[config.mk]
export PLATFORM = asap7
export DESIGN_NAME = sync_fifo_param
export DESIGN_NICKNAME = d
export VERILOG_FILES = /design/src/rtl/sync_fifo_pkg.sv /design/src/rtl/sync_fifo_mem.sv /design/src/rtl/sync_fifo_param.sv
export SDC_FILE = /design/constraint.sdc
export NUM_CORES = 1
export LEC_CHECK = 0
export BUFFER_PORTS_ARGS = -buffer_cell BUFx2_ASAP7_75t_R
export CORE_MARGIN = 1.2
export CORE_UTILIZATION = 51
export CORNER = BC
export CTS_CLUSTER_DIAMETER = 5
export CTS_CLUSTER_SIZE = 40
export DETAILED_ROUTE_END_ITERATION = 12
export PLACE_DENSITY_LB_ADDON = 0.05
export SETUP_SLACK_MARGIN = 10.0
export SYNTH_ARGS = -nofsm -noshare
export SYNTH_HDL_FRONTEND = slang
export SYNTH_SLANG_ARGS = --single-unit
[constraint.sdc]
# times in ps, capacitances in fF
create_clock -name clk -period 300 [get_ports clk]
set_input_delay 45 -clock clk [delete_from_list [all_inputs] [get_ports clk]]
set_output_delay 45 -clock clk [all_outputs]
set_load 1 [all_outputs]
[src/rtl/sync_fifo_pkg.sv]
// Shared defaults and helpers for the single-clock FIFO.
package sync_fifo_pkg;

   localparam int unsigned DEF_DATA_W = 8;
   localparam int unsigned DEF_ADDR_W = 4;

   // Number of storage entries for a given address width.
   function automatic int unsigned fifo_depth(input int unsigned addr_w);
      return 32'd1 << addr_w;
   endfunction

endpackage

[src/rtl/sync_fifo_mem.sv]
// Simple dual-port storage for sync_fifo_param.
// SYNC_FIFO_FWFT_EN: defined -> combinational read port, undefined -> registered read port.
module sync_fifo_mem
   import sync_fifo_pkg::*;
#(
   parameter int unsigned DATA_W = DEF_DATA_W,
   parameter int unsigned ADDR_W = DEF_ADDR_W
) (
   input  logic              clk,
   input  logic              rst,
   input  logic              we,
   input  logic [ADDR_W-1:0] waddr,
   input  logic [DATA_W-1:0] wdata,
   input  logic              re,
   input  logic [ADDR_W-1:0] raddr,
   output logic [DATA_W-1:0] rdata
);

   localparam int unsigned DEPTH = fifo_depth(ADDR_W);

   logic [DATA_W-1:0] mem_q [DEPTH];

   // Write port; contents are never cleared.
   always_ff @(posedge clk) begin
      if (we) mem_q[waddr] <= wdata;
   end

`ifdef SYNC_FIFO_FWFT_EN
   // Head word is presented without waiting for a read strobe.
   assign rdata = mem_q[raddr];

   logic unused_fwft;
   assign unused_fwft = ^{rst, re};
`else
   logic [DATA_W-1:0] rdata_d, rdata_q;

   // Load the addressed word on a read, hold otherwise.
   always_comb begin
      rdata_d = rdata_q;
      if (re) rdata_d = mem_q[raddr];
   end

   // Registered read data, cleared on reset.
   always_ff @(posedge clk) begin
      if (rst) rdata_q <= '0;
      else     rdata_q <= rdata_d;
   end

   assign rdata = rdata_q;
`endif

endmodule

[src/rtl/sync_fifo_param.sv]
// Single-clock parametrised FIFO with occupancy, almost flags and sticky errors.
// SYNC_FIFO_FWFT_EN: defined -> first-word-fall-through read, undefined -> registered read.
module sync_fifo_param
   import sync_fifo_pkg::*;
#(
   parameter int unsigned DATA_W    = DEF_DATA_W,
   parameter int unsigned ADDR_W    = DEF_ADDR_W,
   parameter int unsigned AFULL_TH  = (32'd1 << ADDR_W) - 32'd2,
   parameter int unsigned AEMPTY_TH = 2
) (
   input  logic              clk,
   input  logic              rst,
   input  logic              winc,
   input  logic [DATA_W-1:0] wdata,
   output logic              wfull,
   output logic              walmost_full,
   input  logic              rinc,
   output logic [DATA_W-1:0] rdata,
   output logic              rempty,
   output logic              ralmost_empty,
   output logic [ADDR_W:0]   count,
   output logic              wovf,
   output logic              rudf
);

   localparam int unsigned PTR_W      = ADDR_W + 1;
   localparam logic [ADDR_W:0] AFULL_CNT  = PTR_W'(AFULL_TH);
   localparam logic [ADDR_W:0] AEMPTY_CNT = PTR_W'(AEMPTY_TH);

   logic [ADDR_W:0] wptr_d, wptr_q, rptr_d, rptr_q, count_d, count_q;
   logic            wfull_d, wfull_q, rempty_d, rempty_q;
   logic            walmost_full_d, walmost_full_q, ralmost_empty_d, ralmost_empty_q;
   logic            wovf_d, wovf_q, rudf_d, rudf_q;
   logic            wr_acc, rd_acc;

   assign wr_acc = winc && !wfull_q;
   assign rd_acc = rinc && !rempty_q;

   // Next pointers, status derived from next pointers, sticky error capture.
   always_comb begin
      wptr_d          = wptr_q + PTR_W'(wr_acc);
      rptr_d          = rptr_q + PTR_W'(rd_acc);
      count_d         = wptr_d - rptr_d;
      rempty_d        = (wptr_d == rptr_d);
      wfull_d         = (wptr_d[ADDR_W] != rptr_d[ADDR_W]) &&
                        (wptr_d[ADDR_W-1:0] == rptr_d[ADDR_W-1:0]);
      walmost_full_d  = (count_d >= AFULL_CNT);
      ralmost_empty_d = (count_d <= AEMPTY_CNT);
      wovf_d          = wovf_q | (winc & wfull_q);
      rudf_d          = rudf_q | (rinc & rempty_q);
   end

   // State registers with synchronous reset.
   always_ff @(posedge clk) begin
      if (rst) begin
         wptr_q          <= '0;
         rptr_q          <= '0;
         count_q         <= '0;
         rempty_q        <= 1'b1;
         wfull_q         <= 1'b0;
         walmost_full_q  <= 1'b0;
         ralmost_empty_q <= 1'b1;
         wovf_q          <= 1'b0;
         rudf_q          <= 1'b0;
      end else begin
         wptr_q          <= wptr_d;
         rptr_q          <= rptr_d;
         count_q         <= count_d;
         rempty_q        <= rempty_d;
         wfull_q         <= wfull_d;
         walmost_full_q  <= walmost_full_d;
         ralmost_empty_q <= ralmost_empty_d;
         wovf_q          <= wovf_d;
         rudf_q          <= rudf_d;
      end
   end

   // Storage; accesses are suppressed while reset is asserted.
   sync_fifo_mem #(
      .DATA_W (DATA_W),
      .ADDR_W (ADDR_W)
   ) u_mem (
      .clk   (clk),
      .rst   (rst),
      .we    (wr_acc && !rst),
      .waddr (wptr_q[ADDR_W-1:0]),
      .wdata (wdata),
      .re    (rd_acc && !rst),
      .raddr (rptr_q[ADDR_W-1:0]),
      .rdata (rdata)
   );

   assign count         = count_q;
   assign rempty        = rempty_q;
   assign wfull         = wfull_q;
   assign walmost_full  = walmost_full_q;
   assign ralmost_empty = ralmost_empty_q;
   assign wovf          = wovf_q;
   assign rudf          = rudf_q;

endmodule

# After elaboration in Yosys (flattened, before gate mapping)

Memories as Yosys holds them, arrays and structs flattened. A register that Yosys moved wholly into a read port is not among the register bits.
Cells that the tools add are included.

Register bits: 21
RAM bits: 128
Input bits: 12
Output and inout bits: 19
Logic and storage cells: 32
Memories kept: 1

Memory list:

| memory      | depth | bits a word | rd ports | clocked after Yosys merged registers in | wr ports | RTL line            | source |
|---|---|---|---|---|---|---|---|
| u_mem.mem_q | 16    | 8           | 1        | 1                                       | 1        | sync_fifo_mem.sv:21 | `logic [DATA_W-1:0] mem_q [DEPTH];` |

Add/subtract/negate cells: 3
$lt $le $gt $ge: 2
Equality and inequality tests: 3
Mux-type cells: 2
Bitwise logic cells: 4
Reduce and logical (&&, ||, !) cells: 8

Operators with widths:

| operator           | number |
|---|---|
| $add 5x1->5        | 2 |
| $eq 5x5->1         | 1 |
| $ge 5x4->1 const B | 1 |
| $le 5x2->1 const B | 1 |
| $logic_and 1x1->1  | 5 |
| $sub 5x5->5        | 1 |
| $eq 4x4->1         | 1 |
| $logic_not 1->1    | 3 |
| $and 1x1->1        | 2 |
| $mux 1             | 2 |
| $or 1x1->1         | 2 |
| $ne 1x1->1         | 1 |

# Depth between registers and ports, before layout

Gate-level depths: netlist (run 1).

Depth in word-level cells: 5
Depth in mapped cells: 12

# By module

Synthesis (run 1) repeated with hierarchy kept, for this count alone.

Cells, all modules: 824
Area, all modules: 106.288 um2

Modules (own cells, without submodules):

| module          | instances | cells an instance | area an instance (um2) | sequential area each (um2) |
|---|---|---|---|---|
| sync_fifo_mem   | 1         | 717               | 91.737                 | 39.658 |
| sync_fifo_param | 1         | 107               | 14.551                 | 6.124 |

# Worst setup path after synthesis (run 1)

No wires, ideal clock.

Path kind: reg-to-reg
Start point: register rptr_q[1]
End point: register walmost_full_q, in the netlist walmost_full
Setup time: 14.0 ps
Data arrival time: 298.7 ps
Required time: 286.0 ps
Path slack: -12.7 ps
Stages on the path, launching flop included: 13
Path through: DFFHQNx1 BUFx2 BUFx2 OAI21x1 NAND2x1 INVx1 FAx1 INVx1 NAND2x1 AOI22x1 AO222x2 OR4x1 NAND3x1

Longest elaborated chain between the ends: 3

Ends and longest elaborated chain:

| element                | RTL line              | source |
|---|---|---|
| from (decl)            | sync_fifo_param.sv:30 | `logic [ADDR_W:0] wptr_d, wptr_q, rptr_d, rptr_q, count_d, count_q;` |
| from (signal assigned) | sync_fifo_param.sv:67 | `rptr_q <= rptr_d;` |
| $add 5x1->5            | sync_fifo_param.sv:42 | `rptr_d = rptr_q + PTR_W'(rd_acc);` |
| named net rptr_d[1]    | sync_fifo_param.sv:30 |  |
| $sub 5x5->5            | sync_fifo_param.sv:43 | `count_d = wptr_d - rptr_d;` |
| $ge 5x4->1             | sync_fifo_param.sv:47 | `walmost_full_d = (count_d >= AFULL_CNT);` |
| to (signal assigned)   | sync_fifo_param.sv:71 | `walmost_full_q <= walmost_full_d;` |
| to (decl)              | sync_fifo_param.sv:32 | `logic walmost_full_d, walmost_full_q, ralmost_empty_d, ralmost_empty_q;` |

The timed path passes the listed nets, and every way through them passes these cells.
A chain may end at the register's enable or synchronous reset.

==> metrics.txt, run 1 <==
cells on worst reg2reg path=6; LEAKAGE=0.0789 uW; worst-path maximum fanout=118; crit-path cells=BUFx24 -> OA211x2 -> OR3x1 -> AND3x1 -> OR3x1 -> AND3x1; Clock transition at path regs=13 ps; hold_buf cts=0; layout filler cell count=between 1,000 and 1,500; GR Overflow Total=0; global-route wire length before repair=3250 microns; slew margin rel.=40.4%; post-synthesis sequential area ratio=42.0%; Initial Util=52.5%; port bufs=30; M3 Use GR=between 10% and 20%; DRT Pass-1 Iters=3; vias in the first global route=between 6,000 and 7,000; reg2reg setup slack=between 20 and 30 ps; DRC=0; IO Pins=31; post-CTS sizing=0; DR vias=just over 7,000; Die X=17.0 microns; row cnt=53; Multi-input gate area=54.0 sq um; share of cells above drive strength 1=approximately 29%; Sink Count=157; M2 Use GR=21.5%; DP HPWL=1360 microns; critical path launch point=rptr_q[1]; post-layout min period=270 ps; Layout Nets=886; post-layout util=a little under three fifths; VDD IR max=around 7.4 mV; final hold violations=0; Setup TNS=0 ps; Critical Path End Type=flip-flop; critical path class=flip-flop to flip-flop; Synth Register Bits=157; Mean Syn Cell Area=0.124 sq um; gp weighted congestion=0.562; area delta synth->final=7.28%; fmax=3.70 GHz; post-synthesis net count=roughly 900; status=finished clean; Worst EP arrival=approximately 330 ps; Reg area=45.8 sq um; fin crit share=90.0%; initial DRC count=around 150; Distinct cells, synth=30; pwr/cell area=19,600 nW/um^2; Detailed Route WL=2070 microns; CTS tree=built; Slowest-stage cell, CP=OA211x2; Synth Cell Area=109 sq um; Synthesis Warnings=1; M4 GRT Util=2.31%; reg-to-reg endpoint=u_mem.rdata[0]; Startpoint Class=flip-flop; Critical path destination=u_mem.rdata[0]; GRT Total Usage=8.86%; Core ar.=208 sq um; clk_skew=roughly 4.3 ps; crit-path max cell delay=around 54 ps; Slew @ Worst Pin=roughly 190 ps; final setup vio count=0; Post-Syn Instances=876; MaxCap Viol Count=0; busiest grt layer=M2; hold crit path type=input pin to flip-flop; antenna viol nets, final=0; H-tree depth=4; DIE HEIGHT=17.0 microns; root buffer cell=BUFx4; largest net degree at the start of global routing=119; CP required=357 ps; Num CTS Buffers=17; worst r2r src=rptr_q[1]; post-DR wirelength/cell=2.09 microns; Worst-Skew Late Latency=~63 ps; die footprint=290 sq um; RSZ-0062 raised after global routing=no; detail-routed via count per cell=7.10; CTS Buffer Depth=2; fin. max-slew vios=0; diode count=0; Setup Buffers After CTS=0
area by class of cell:
| cell class | count | share of cell area (%) |
|---|---|---|
| Clock buffer | 21 | 3.75 |
| Tap cell | 106 | 2.64 |
| Multi-Input combinational cell | 560 | 46.2 |
| Inverter | 91 | 3.40 |
| Sequential cell | 157 | 39.2 |
| Timing Repair Buffer | 45 | 3.34 |
| Clock inverter | 11 | 1.53 |
cells by family after synthesis:
logic type      Yosys count  synth area share (%)
simple gates            319                  25.9
compound gates          224                  20.9
buf+inv                 159                  8.53
flops                   157                  42.0
xor+xnor                 15                  2.25
fa+ha+maj                 2                 0.374
power by group:
part	leakage (uW)	internal (uW)	switching, uW	total (uW)
clock network	0.00513	441	351	792
registers	0.0215	951	64.0	1010
logic	0.0523	277	207	485
placed cells by master (no fill, tap or decap), types with 18 or more instances in the layout:
master      n
OA211x2    61
AND3x1     30
INVx1      91
BUFx2      30
NOR2x1     75
OA21x2     74
DFFHQNx1  156
NAND2x1   138
AO21x1     79
AND2x2     18
OR3x1      39
sequential cells by signal, summed over array words and instances (netlist names):
signal,flops
ralmost_empty,1
u_mem.mem_q,128
rudf,1
rptr_q,5
rempty,1
wptr_q,5
wfull,1
walmost_full,1
wovf,1
count,5
u_mem.rdata,8
stage by stage:
step           total power (uW)  worst slack, ps  area, sq um  cells  hold WS (ps)
6_report                   2290             29.9          117    991          8.58
5_1_grt                    2350             19.9          117    991          6.78
4_1_cts                    2300             31.9          117    991          6.94
3_5_place_dp               1530             19.6          111    959          43.9
3_3_place_gp               1520             22.6          111    959          44.6
2_1_floorplan              1460             7.56          109    876          43.0
worst max-delay path: cells and delay by family, from the launching register on:
kind	cells	cell delay, ps
simple gates	4	73
compound gates	1	54
flops	1	52
buf+inv	1	26
per-layer routing:
layer	up-vias	wire length, microns
M6	0	0
M2	3896	889
M7	-	0
M4	26	148
M5	0	25
M3	276	1010
M1	2839	-
worst min-delay path by stage:
stage	cells after the start	endpoint	slack [ps]	from
floorplan	2	u_mem.mem_q[10][1]	43	u_mem.mem_q[10][1]
global placement	2	u_mem.mem_q[10][6]	45	u_mem.mem_q[10][6]
detailed placement	2	u_mem.mem_q[10][1]	44	u_mem.mem_q[10][1]
CTS	3	rudf	7	rinc
global route	3	rudf	7	rinc
finish	3	rudf	9	rinc
synthesized netlist by cell type:
master	number	area share [%]
BUFx2	59	3.9
AND3x1	30	2.4
OR5x1	2	0.21
OR3x2	1	0.094
NAND2x1	138	11
XOR2x2	5	0.74
AO222x2	1	0.16
OA21x2	74	6.9
NOR2x1	75	6.0
OR2x2	7	0.56
NAND3x1	1	0.15
AND2x2	19	1.5
DFFHQNx1	157	42
XNOR2x2	7	1.0
AO21x2	1	0.094
FAx1	2	0.37
XNOR2x1	3	0.48
OR3x1	39	3.1
AO21x1	79	6.3
OR3x4	2	0.24
AOI21x1	1	0.11
BUFx3	5	0.40
INVx1	91	3.7
OAI21x1	6	0.64
OA211x2	61	6.5
OR4x1	3	0.28
AOI22x1	1	0.13
NAND2x2	1	0.13
BUFx6f	4	0.53
OR4x2	1	0.11
(Power assumes the default switching activity.)
==> run 2, diff against run 1 <==
--- a/config.mk
+++ b/config.mk
@@ -12,6 +12,7 @@
 export CTS_CLUSTER_DIAMETER = 5
 export CTS_CLUSTER_SIZE = 40
 export DETAILED_ROUTE_END_ITERATION = 12
+export GPL_TIMING_DRIVEN = 0
 export PLACE_DENSITY_LB_ADDON = 0.05
 export SETUP_SLACK_MARGIN = 10.0
 export SYNTH_ARGS = -nofsm -noshare
==> constraint.sdc (replaced) <==
# times in ps, capacitances in fF
create_clock -name clk -period 230 [get_ports clk]
set_input_delay 34.5 -clock clk [delete_from_list [all_inputs] [get_ports clk]]
set_output_delay 34.5 -clock clk [all_outputs]
set_load 1 [all_outputs]
==> run 2 against run 1 <==
The run now ends with negative setup slack unresolved. Clock skew up 0.28 ps. Non-clock buffer count up 76. Combinational power up 42%. Cell count up 7.7%. Sequential power up 31%. Register-to-register slack worse by 64 ps. Core utilization up 3.2 points. Critical path depth up 5. Fmax up 2.1%.
==> metrics.txt, run 2 (synthesis gave the netlist of run 1 again) <==
fin. max-slew vios=0 (unchanged); antenna viol nets, final=0 (unchanged); violated checks=negative setup slack; CTS tree=built (unchanged); post-DR wirelength/cell=2.30 microns (was 2.09 microns); final setup vio count=6 (was 0); Largest delay share family, worst path=simple AND/OR/NAND/NOR gates (unchanged); initial DRC count=238 (was 145); Final WS setup=-34.5 ps (was 29.9 ps); DRT Pass-1 Iters=4 (was 3); diode count=0 (unchanged); Startpoint Class=flip-flop (unchanged); hold crit path type=input pin to flip-flop (unchanged); Clock transition at path regs=15 ps (was 13 ps); pwr/cell area=24,700 nW/um^2 (was 19,600 nW/um^2); worst-path maximum fanout=3 (was 118); largest net degree at the start of global routing=17 (was 119); Worst-Skew Late Latency=64 ps (was 63 ps); cells on worst reg2reg path=11 (was 6); Multi-input gate area=54.2 sq um (was 54.0 sq um); commonest non-fill, non-tap cell in the layout=DFFHQNx1 (unchanged); Worst Hold Depth=3 (unchanged); Slew @ Worst Pin=59.2 ps (was 191 ps); most used cell, CP=BUFx6f; final hold violations=0 (unchanged); GRT Total Usage=10.6% (was 8.86%); CTS Buffer Depth=2 (unchanged); gp weighted congestion=0.637 (was 0.562); commonest non-fill, non-tap cells in the layout=DFFHQNx1, NAND2x1, INVx1 (unchanged); Sink Count=157 (unchanged); detail-routed via count per cell=7.15 (was 7.10); row cnt=53 (unchanged); fin crit share=115% (was 90.0%); global-route wire length before repair=3780 microns (was 3250 microns); H-tree depth=4 (unchanged); Core ar.=208 sq um (unchanged); CP Buf/Inv Count=3 (was 1); Biggest register=u_mem.mem_q (unchanged); share of cells above drive strength 1=35.3% (was 29.2%); stages on the worst setup path=11 (was 6); LEAKAGE=0.0867 uW (was 0.0789 uW); DR vias=7,629 (was 7,037); fmax=3.78 GHz (was 3.70 GHz); Initial Util=52.5% (unchanged); root buffer cell=BUFx4 (unchanged); Num CTS Buffers=17 (unchanged); Slowest-stage cell, CP=DFFHQNx1 (was OA211x2); total power=3050 uW (was 2290 uW); Largest register FFs=128 (unchanged); port bufs=29 (was 30); Setup TNS=-123 ps (was 0 ps); IO Pins=31 (unchanged); MaxCap Viol Count=0 (unchanged); critical path class=flip-flop to flip-flop (unchanged); Detailed Route WL=2460 microns (was 2070 microns); clk_skew=4.54 ps (was 4.26 ps); Layout Nets=962 (was 886); layout filler cell count=1,094 (was 1,112); die footprint=290 sq um (unchanged); DP HPWL=1810 microns (was 1360 microns); status=finished with violations (was finished clean); crit-path cells=NAND2x1 -> BUFx6f -> XNOR2x2 -> AND2x4 -> FAx1 -> BUFx3 -> BUFx6f -> OAI21x1 -> AO222x2 -> OR4x1 -> NAND3x1 (was BUFx24 -> OA211x2 -> OR3x1 -> AND3x1 -> OR3x1 -> AND3x1); Critical Path End Type=flip-flop (unchanged); RSZ-0062 raised after global routing=yes (was no); slew margin rel.=81.5% (was 40.4%); vias in the first global route=7,043 (was 6,411); Worst EP arrival=319 ps (was 327 ps); Reg area=45.8 sq um (unchanged); GR Overflow Total=0 (unchanged); Die X=17.0 microns (unchanged); area delta synth->final=13.3% (was 7.28%); CP required=285 ps (was 357 ps); post-layout min period=264 ps (was 270 ps); VDD IR max=7.51 mV (was 7.37 mV); crit-path max cell delay=40 ps (was 54 ps); DRC=0 (unchanged); DIE HEIGHT=17.0 microns (unchanged)
run 2: final timing paths:
path	start	to	slack (ps)
worst max-delay path	rempty	walmost_full	-34
worst max register to register	rempty	walmost_full	-34
worst min register to register	u_mem.mem_q[10][1]	u_mem.mem_q[10][1]	45
worst min-delay path	wdata[6]	u_mem.mem_q[3][6]	3
run 2: area by class of cell:
class / count / area share, %
Tap cell: 106 / 2.50
Multi-Input combinational cell: 560 / 43.8
Sequential cell: 157 / 37.1
Clock buffer: 22 / 3.65
Inverter: 91 / 3.24
Timing Repair Buffer: 59 / 3.80
Buffer: 62 / 4.37
Clock inverter: 10 / 1.55
run 2: repair_timing:
action / in CTS / in global routing
hold endpoints to repair: 49 / 0
hold buffers: 11 / 0
setup buffers: 13 / 7
resized for setup: 18 / 8
setup endpoints to repair: 9 / 20
pin swaps: 13 / 12
run 2: power breakdown:
group,switching (uW),internal [uW],total [uW]
clock,458,583,1040
sequential,83.5,1240,1320
combinational,298,392,690
run 2: metal layers:
layer | track usage, % | vias to the layer above | routed length [microns]
M7 | 0 | - | 0
M6 | 0 | 0 | 0
M5 | 1.91 | 0 | 47
M4 | 3.41 | 55 | 246
M3 | 21.5 | 415 | 1190
M2 | 24.5 | 4169 | 971
M1 | - | 2990 | -
run 2: per-stage QoR:
| stage | utilization (%) | instances | setup WS, ps | hold WS (ps) | instance area (sq um) |
|---|---|---|---|---|---|
| 2_1_floorplan | - | 876 | -61.5 | 38.1 | 109 |
| 3_3_place_gp | 55.0 | 1011 | -83.8 | 44.0 | 114 |
| 3_5_place_dp | 55.0 | 1011 | -84.2 | 43.8 | 114 |
| 4_1_cts | 59.3 | 1066 | -41.5 | 3.04 | 123 |
| 5_1_grt | 59.5 | 1067 | -45.0 | 1.31 | 124 |
| 6_report | 59.5 | 1067 | -34.5 | 3.38 | 124 |
run 2: worst register-to-register path, stage delays in order (launching register included):
cell      delay [ps]
DFFHQNx1          40
NAND2x1           19
BUFx6f            16
XNOR2x2           28
AND2x4            18
FAx1              20
BUFx3             21
BUFx6f            13
OAI21x1            7
AO222x2           31
OR4x1             32
NAND3x1           12
==> run 3, diff against run 2 <==
--- a/config.mk
+++ b/config.mk
@@ -6,7 +6,7 @@
 export NUM_CORES = 1
 export LEC_CHECK = 0
 export BUFFER_PORTS_ARGS = -buffer_cell BUFx2_ASAP7_75t_R
-export CORE_MARGIN = 1.2
+export CORE_MARGIN = 0.75
 export CORE_UTILIZATION = 51
 export CORNER = BC
 export CTS_CLUSTER_DIAMETER = 5
@@ -14,7 +14,9 @@
 export DETAILED_ROUTE_END_ITERATION = 12
 export GPL_TIMING_DRIVEN = 0
 export PLACE_DENSITY_LB_ADDON = 0.05
+export REMOVE_ABC_BUFFERS = 1
 export SETUP_SLACK_MARGIN = 10.0
+export SLEW_MARGIN = 20
 export SYNTH_ARGS = -nofsm -noshare
 export SYNTH_HDL_FRONTEND = slang
 export SYNTH_SLANG_ARGS = --single-unit
==> run 3 against run 2 <==
The flow still finishes with violations (negative setup slack). Core utilization down 0.91 points. First-iteration DRC count down 65%. Non-clock buffer count down 46. Total power up 2.1%. Clock-buffer cell count up 5. Die area down 10%. Clock power up 4%.
==> metrics.txt, run 3 (synthesis gave the netlist of run 1 again) <==
status=finished with violations (unchanged); violated checks=negative setup slack (unchanged); share of cells above drive strength 1=32.6% (was 35.3%); Worst-Skew Late Latency=65 ps (was 64 ps); hold crit path type=input pin to flip-flop (unchanged); crit-path cells=INVx8 -> XNOR2x2 -> AND2x4 -> FAx1 -> BUFx3 -> BUFx6f -> FAx1 -> BUFx3 -> OA21x2 -> OA21x2 -> AND3x1 (was NAND2x1 -> BUFx6f -> XNOR2x2 -> AND2x4 -> FAx1 -> BUFx3 -> BUFx6f -> OAI21x1 -> AO222x2 -> OR4x1 -> NAND3x1); root buffer cell=BUFx4 (unchanged); fin crit share=121% (was 115%); port bufs=30 (was 29); final std cells w/o fill=1,023 (was 1,067); Slowest-stage cell, CP=DFFHQNx3 (was DFFHQNx1); Biggest register=u_mem.mem_q (unchanged); fin. max-slew vios=0 (unchanged); worst-path maximum fanout=4 (was 3); crit-path max cell delay=62 ps (was 40 ps); CTS Buffer Depth=2 (unchanged); RSZ-0062 raised after global routing=yes (unchanged); H-tree depth=4 (unchanged); diode count=0 (unchanged); MaxCap Viol Count=0 (unchanged); vias in the first global route=6,609 (was 7,043); final setup vio count=28 (was 6); Critical Path End Type=flip-flop (unchanged); Initial Util=52.3% (was 52.5%); Die X=16.1 microns (was 17.0 microns); Final WS setup=-48.7 ps (was -34.5 ps); IO Pins=31 (unchanged); DRC=0 (unchanged); area delta synth->final=12.0% (was 13.3%); VDD IR max=7.44 mV (was 7.51 mV); critical path class=flip-flop to flip-flop (unchanged); DRT Pass-1 Iters=4 (unchanged); post-DR wirelength/cell=2.33 microns (was 2.30 microns); Cells after DPL=946 (was 1,011); CP required=284 ps (was 285 ps); largest net degree at the start of global routing=23 (was 17); CTS tree=built (unchanged); Num CTS Buffers=17 (unchanged); Multi-input gate area=54.2 sq um (about the same); LEAKAGE=0.0901 uW (was 0.0867 uW); die footprint=260 sq um (was 290 sq um); commonest non-fill, non-tap cell in the layout=DFFHQNx1 (unchanged); global-route wire length before repair=3630 microns (was 3780 microns); DP HPWL=1320 microns (was 1810 microns); Layout Nets=918 (was 962); detail-routed via count per cell=7.32 (was 7.15); dpl ws=-286 ps (was -84.2 ps); initial DRC count=83 (was 238); post-layout min period=279 ps (was 264 ps); slew margin rel.=62.3% (was 81.5%); Largest register FFs=128 (unchanged); DR vias=7,488 (was 7,629); Core ar.=209 sq um (was 208 sq um); Slew @ Worst Pin=121 ps (was 59.2 ps); antenna viol nets, final=0 (unchanged); gp weighted congestion=0.551 (was 0.637); GRT Total Usage=11.3% (was 10.6%); layout filler cell count=1,100 (was 1,094); final hold violations=0 (unchanged); clk_skew=5.51 ps (was 4.54 ps); DIE HEIGHT=16.1 microns (was 17.0 microns); fmax=3.59 GHz (was 3.78 GHz); Detailed Route WL=2380 microns (was 2460 microns); Sink Count=157 (unchanged); GR Overflow Total=0 (unchanged); pwr/cell area=25,500 nW/um^2 (was 24,700 nW/um^2); Reg area=45.9 sq um (was 45.8 sq um); commonest non-fill, non-tap cells in the layout=DFFHQNx1, NAND2x1, INVx1 (unchanged); Worst EP arrival=332 ps (was 319 ps); row cnt=53 (unchanged); Clock transition at path regs=13 ps (was 15 ps); Startpoint Class=flip-flop (unchanged)
[run 3: changes by cell type in the layout (fill, tap and decap cells not counted), sizes merged]
cell	delta
BUF	-41
NAND2	+1
CKINVDC	-4
[run 3: report_power, final]
| group | switching, uW | total [uW] | internal [uW] | leakage, uW |
|---|---|---|---|---|
| combinational | 297 | 703 | 406 | 0.0630 |
| sequential | 89.7 | 1330 | 1240 | 0.0217 |
| clock | 418 | 1080 | 665 | 0.00545 |
[run 3: worst max-delay path: cells and delay by family, from the launching register on]
kind | cells | cell delay (ps)
compound gates | 2 | 31
xor+xnor | 1 | 28
fa+ha+maj | 2 | 48
buf+inv | 4 | 60
flops | 1 | 62
simple gates | 2 | 33
[run 3: what timing repair did]
action                                  4_1_cts  5_1_grt
gates resized for setup                      50        3
pin swaps                                    24       18
endpoints found under the setup margin       37       44
hold buffers                                  0        2
cloned                                        7        0
endpoints found under the hold margin         0        2
setup buffers                                33        5
[run 3: path summary, 6_finish.rpt]
kind / start / to / slack [ps] / cells after the start
worst max-delay path: rptr_q[0] / ralmost_empty / -49 / 11
worst min-delay path: winc / wovf / 3 / 3
worst max register to register: rptr_q[0] / ralmost_empty / -49 / 11
worst min register to register: u_mem.mem_q[10][1] / u_mem.mem_q[10][1] / 45 / 2
[run 3: stage by stage]
step                      hold WS, ps  total power [uW]  util, %  instance area [sq um]  setup TNS (ps)
after floorplan                  29.7              1880        -                    104           -4758
after global placement           44.1              1980     52.2                    109           -8007
after detailed placement         44.0              1980     52.6                    110           -5520
after CTS                       0.482              3110     58.4                    122            -217
after global routing            0.842              3190     58.5                    122            -395
final                            2.99              3120     58.5                    122            -264
[run 3: final cells by class]
| cell class | instances | area share [%] |
|---|---|---|
| Sequential cell | 157 | 37.6 |
| Tap cell | 106 | 2.53 |
| Timing Repair inverter | 1 | 0.0716 |
| Multi-Input combinational cell | 561 | 44.4 |
| Inverter | 91 | 3.38 |
| Clock buffer | 27 | 4.42 |
| Clock inverter | 5 | 0.370 |
| Timing Repair Buffer | 75 | 7.28 |
[run 3: layer usage]
layer | GRT usage, % | vias to the layer above | routed length, microns | share of wire, %
M1 | - | 2905 | - | -
M5 | 2.51 | 0 | 38 | 1.6
M3 | 22.6 | 399 | 1160 | 49
M2 | 26.9 | 4146 | 979 | 41
M7 | 0 | - | 0 | 0
M4 | 2.95 | 38 | 203 | 8.5
M6 | 0 | 0 | 0 | 0
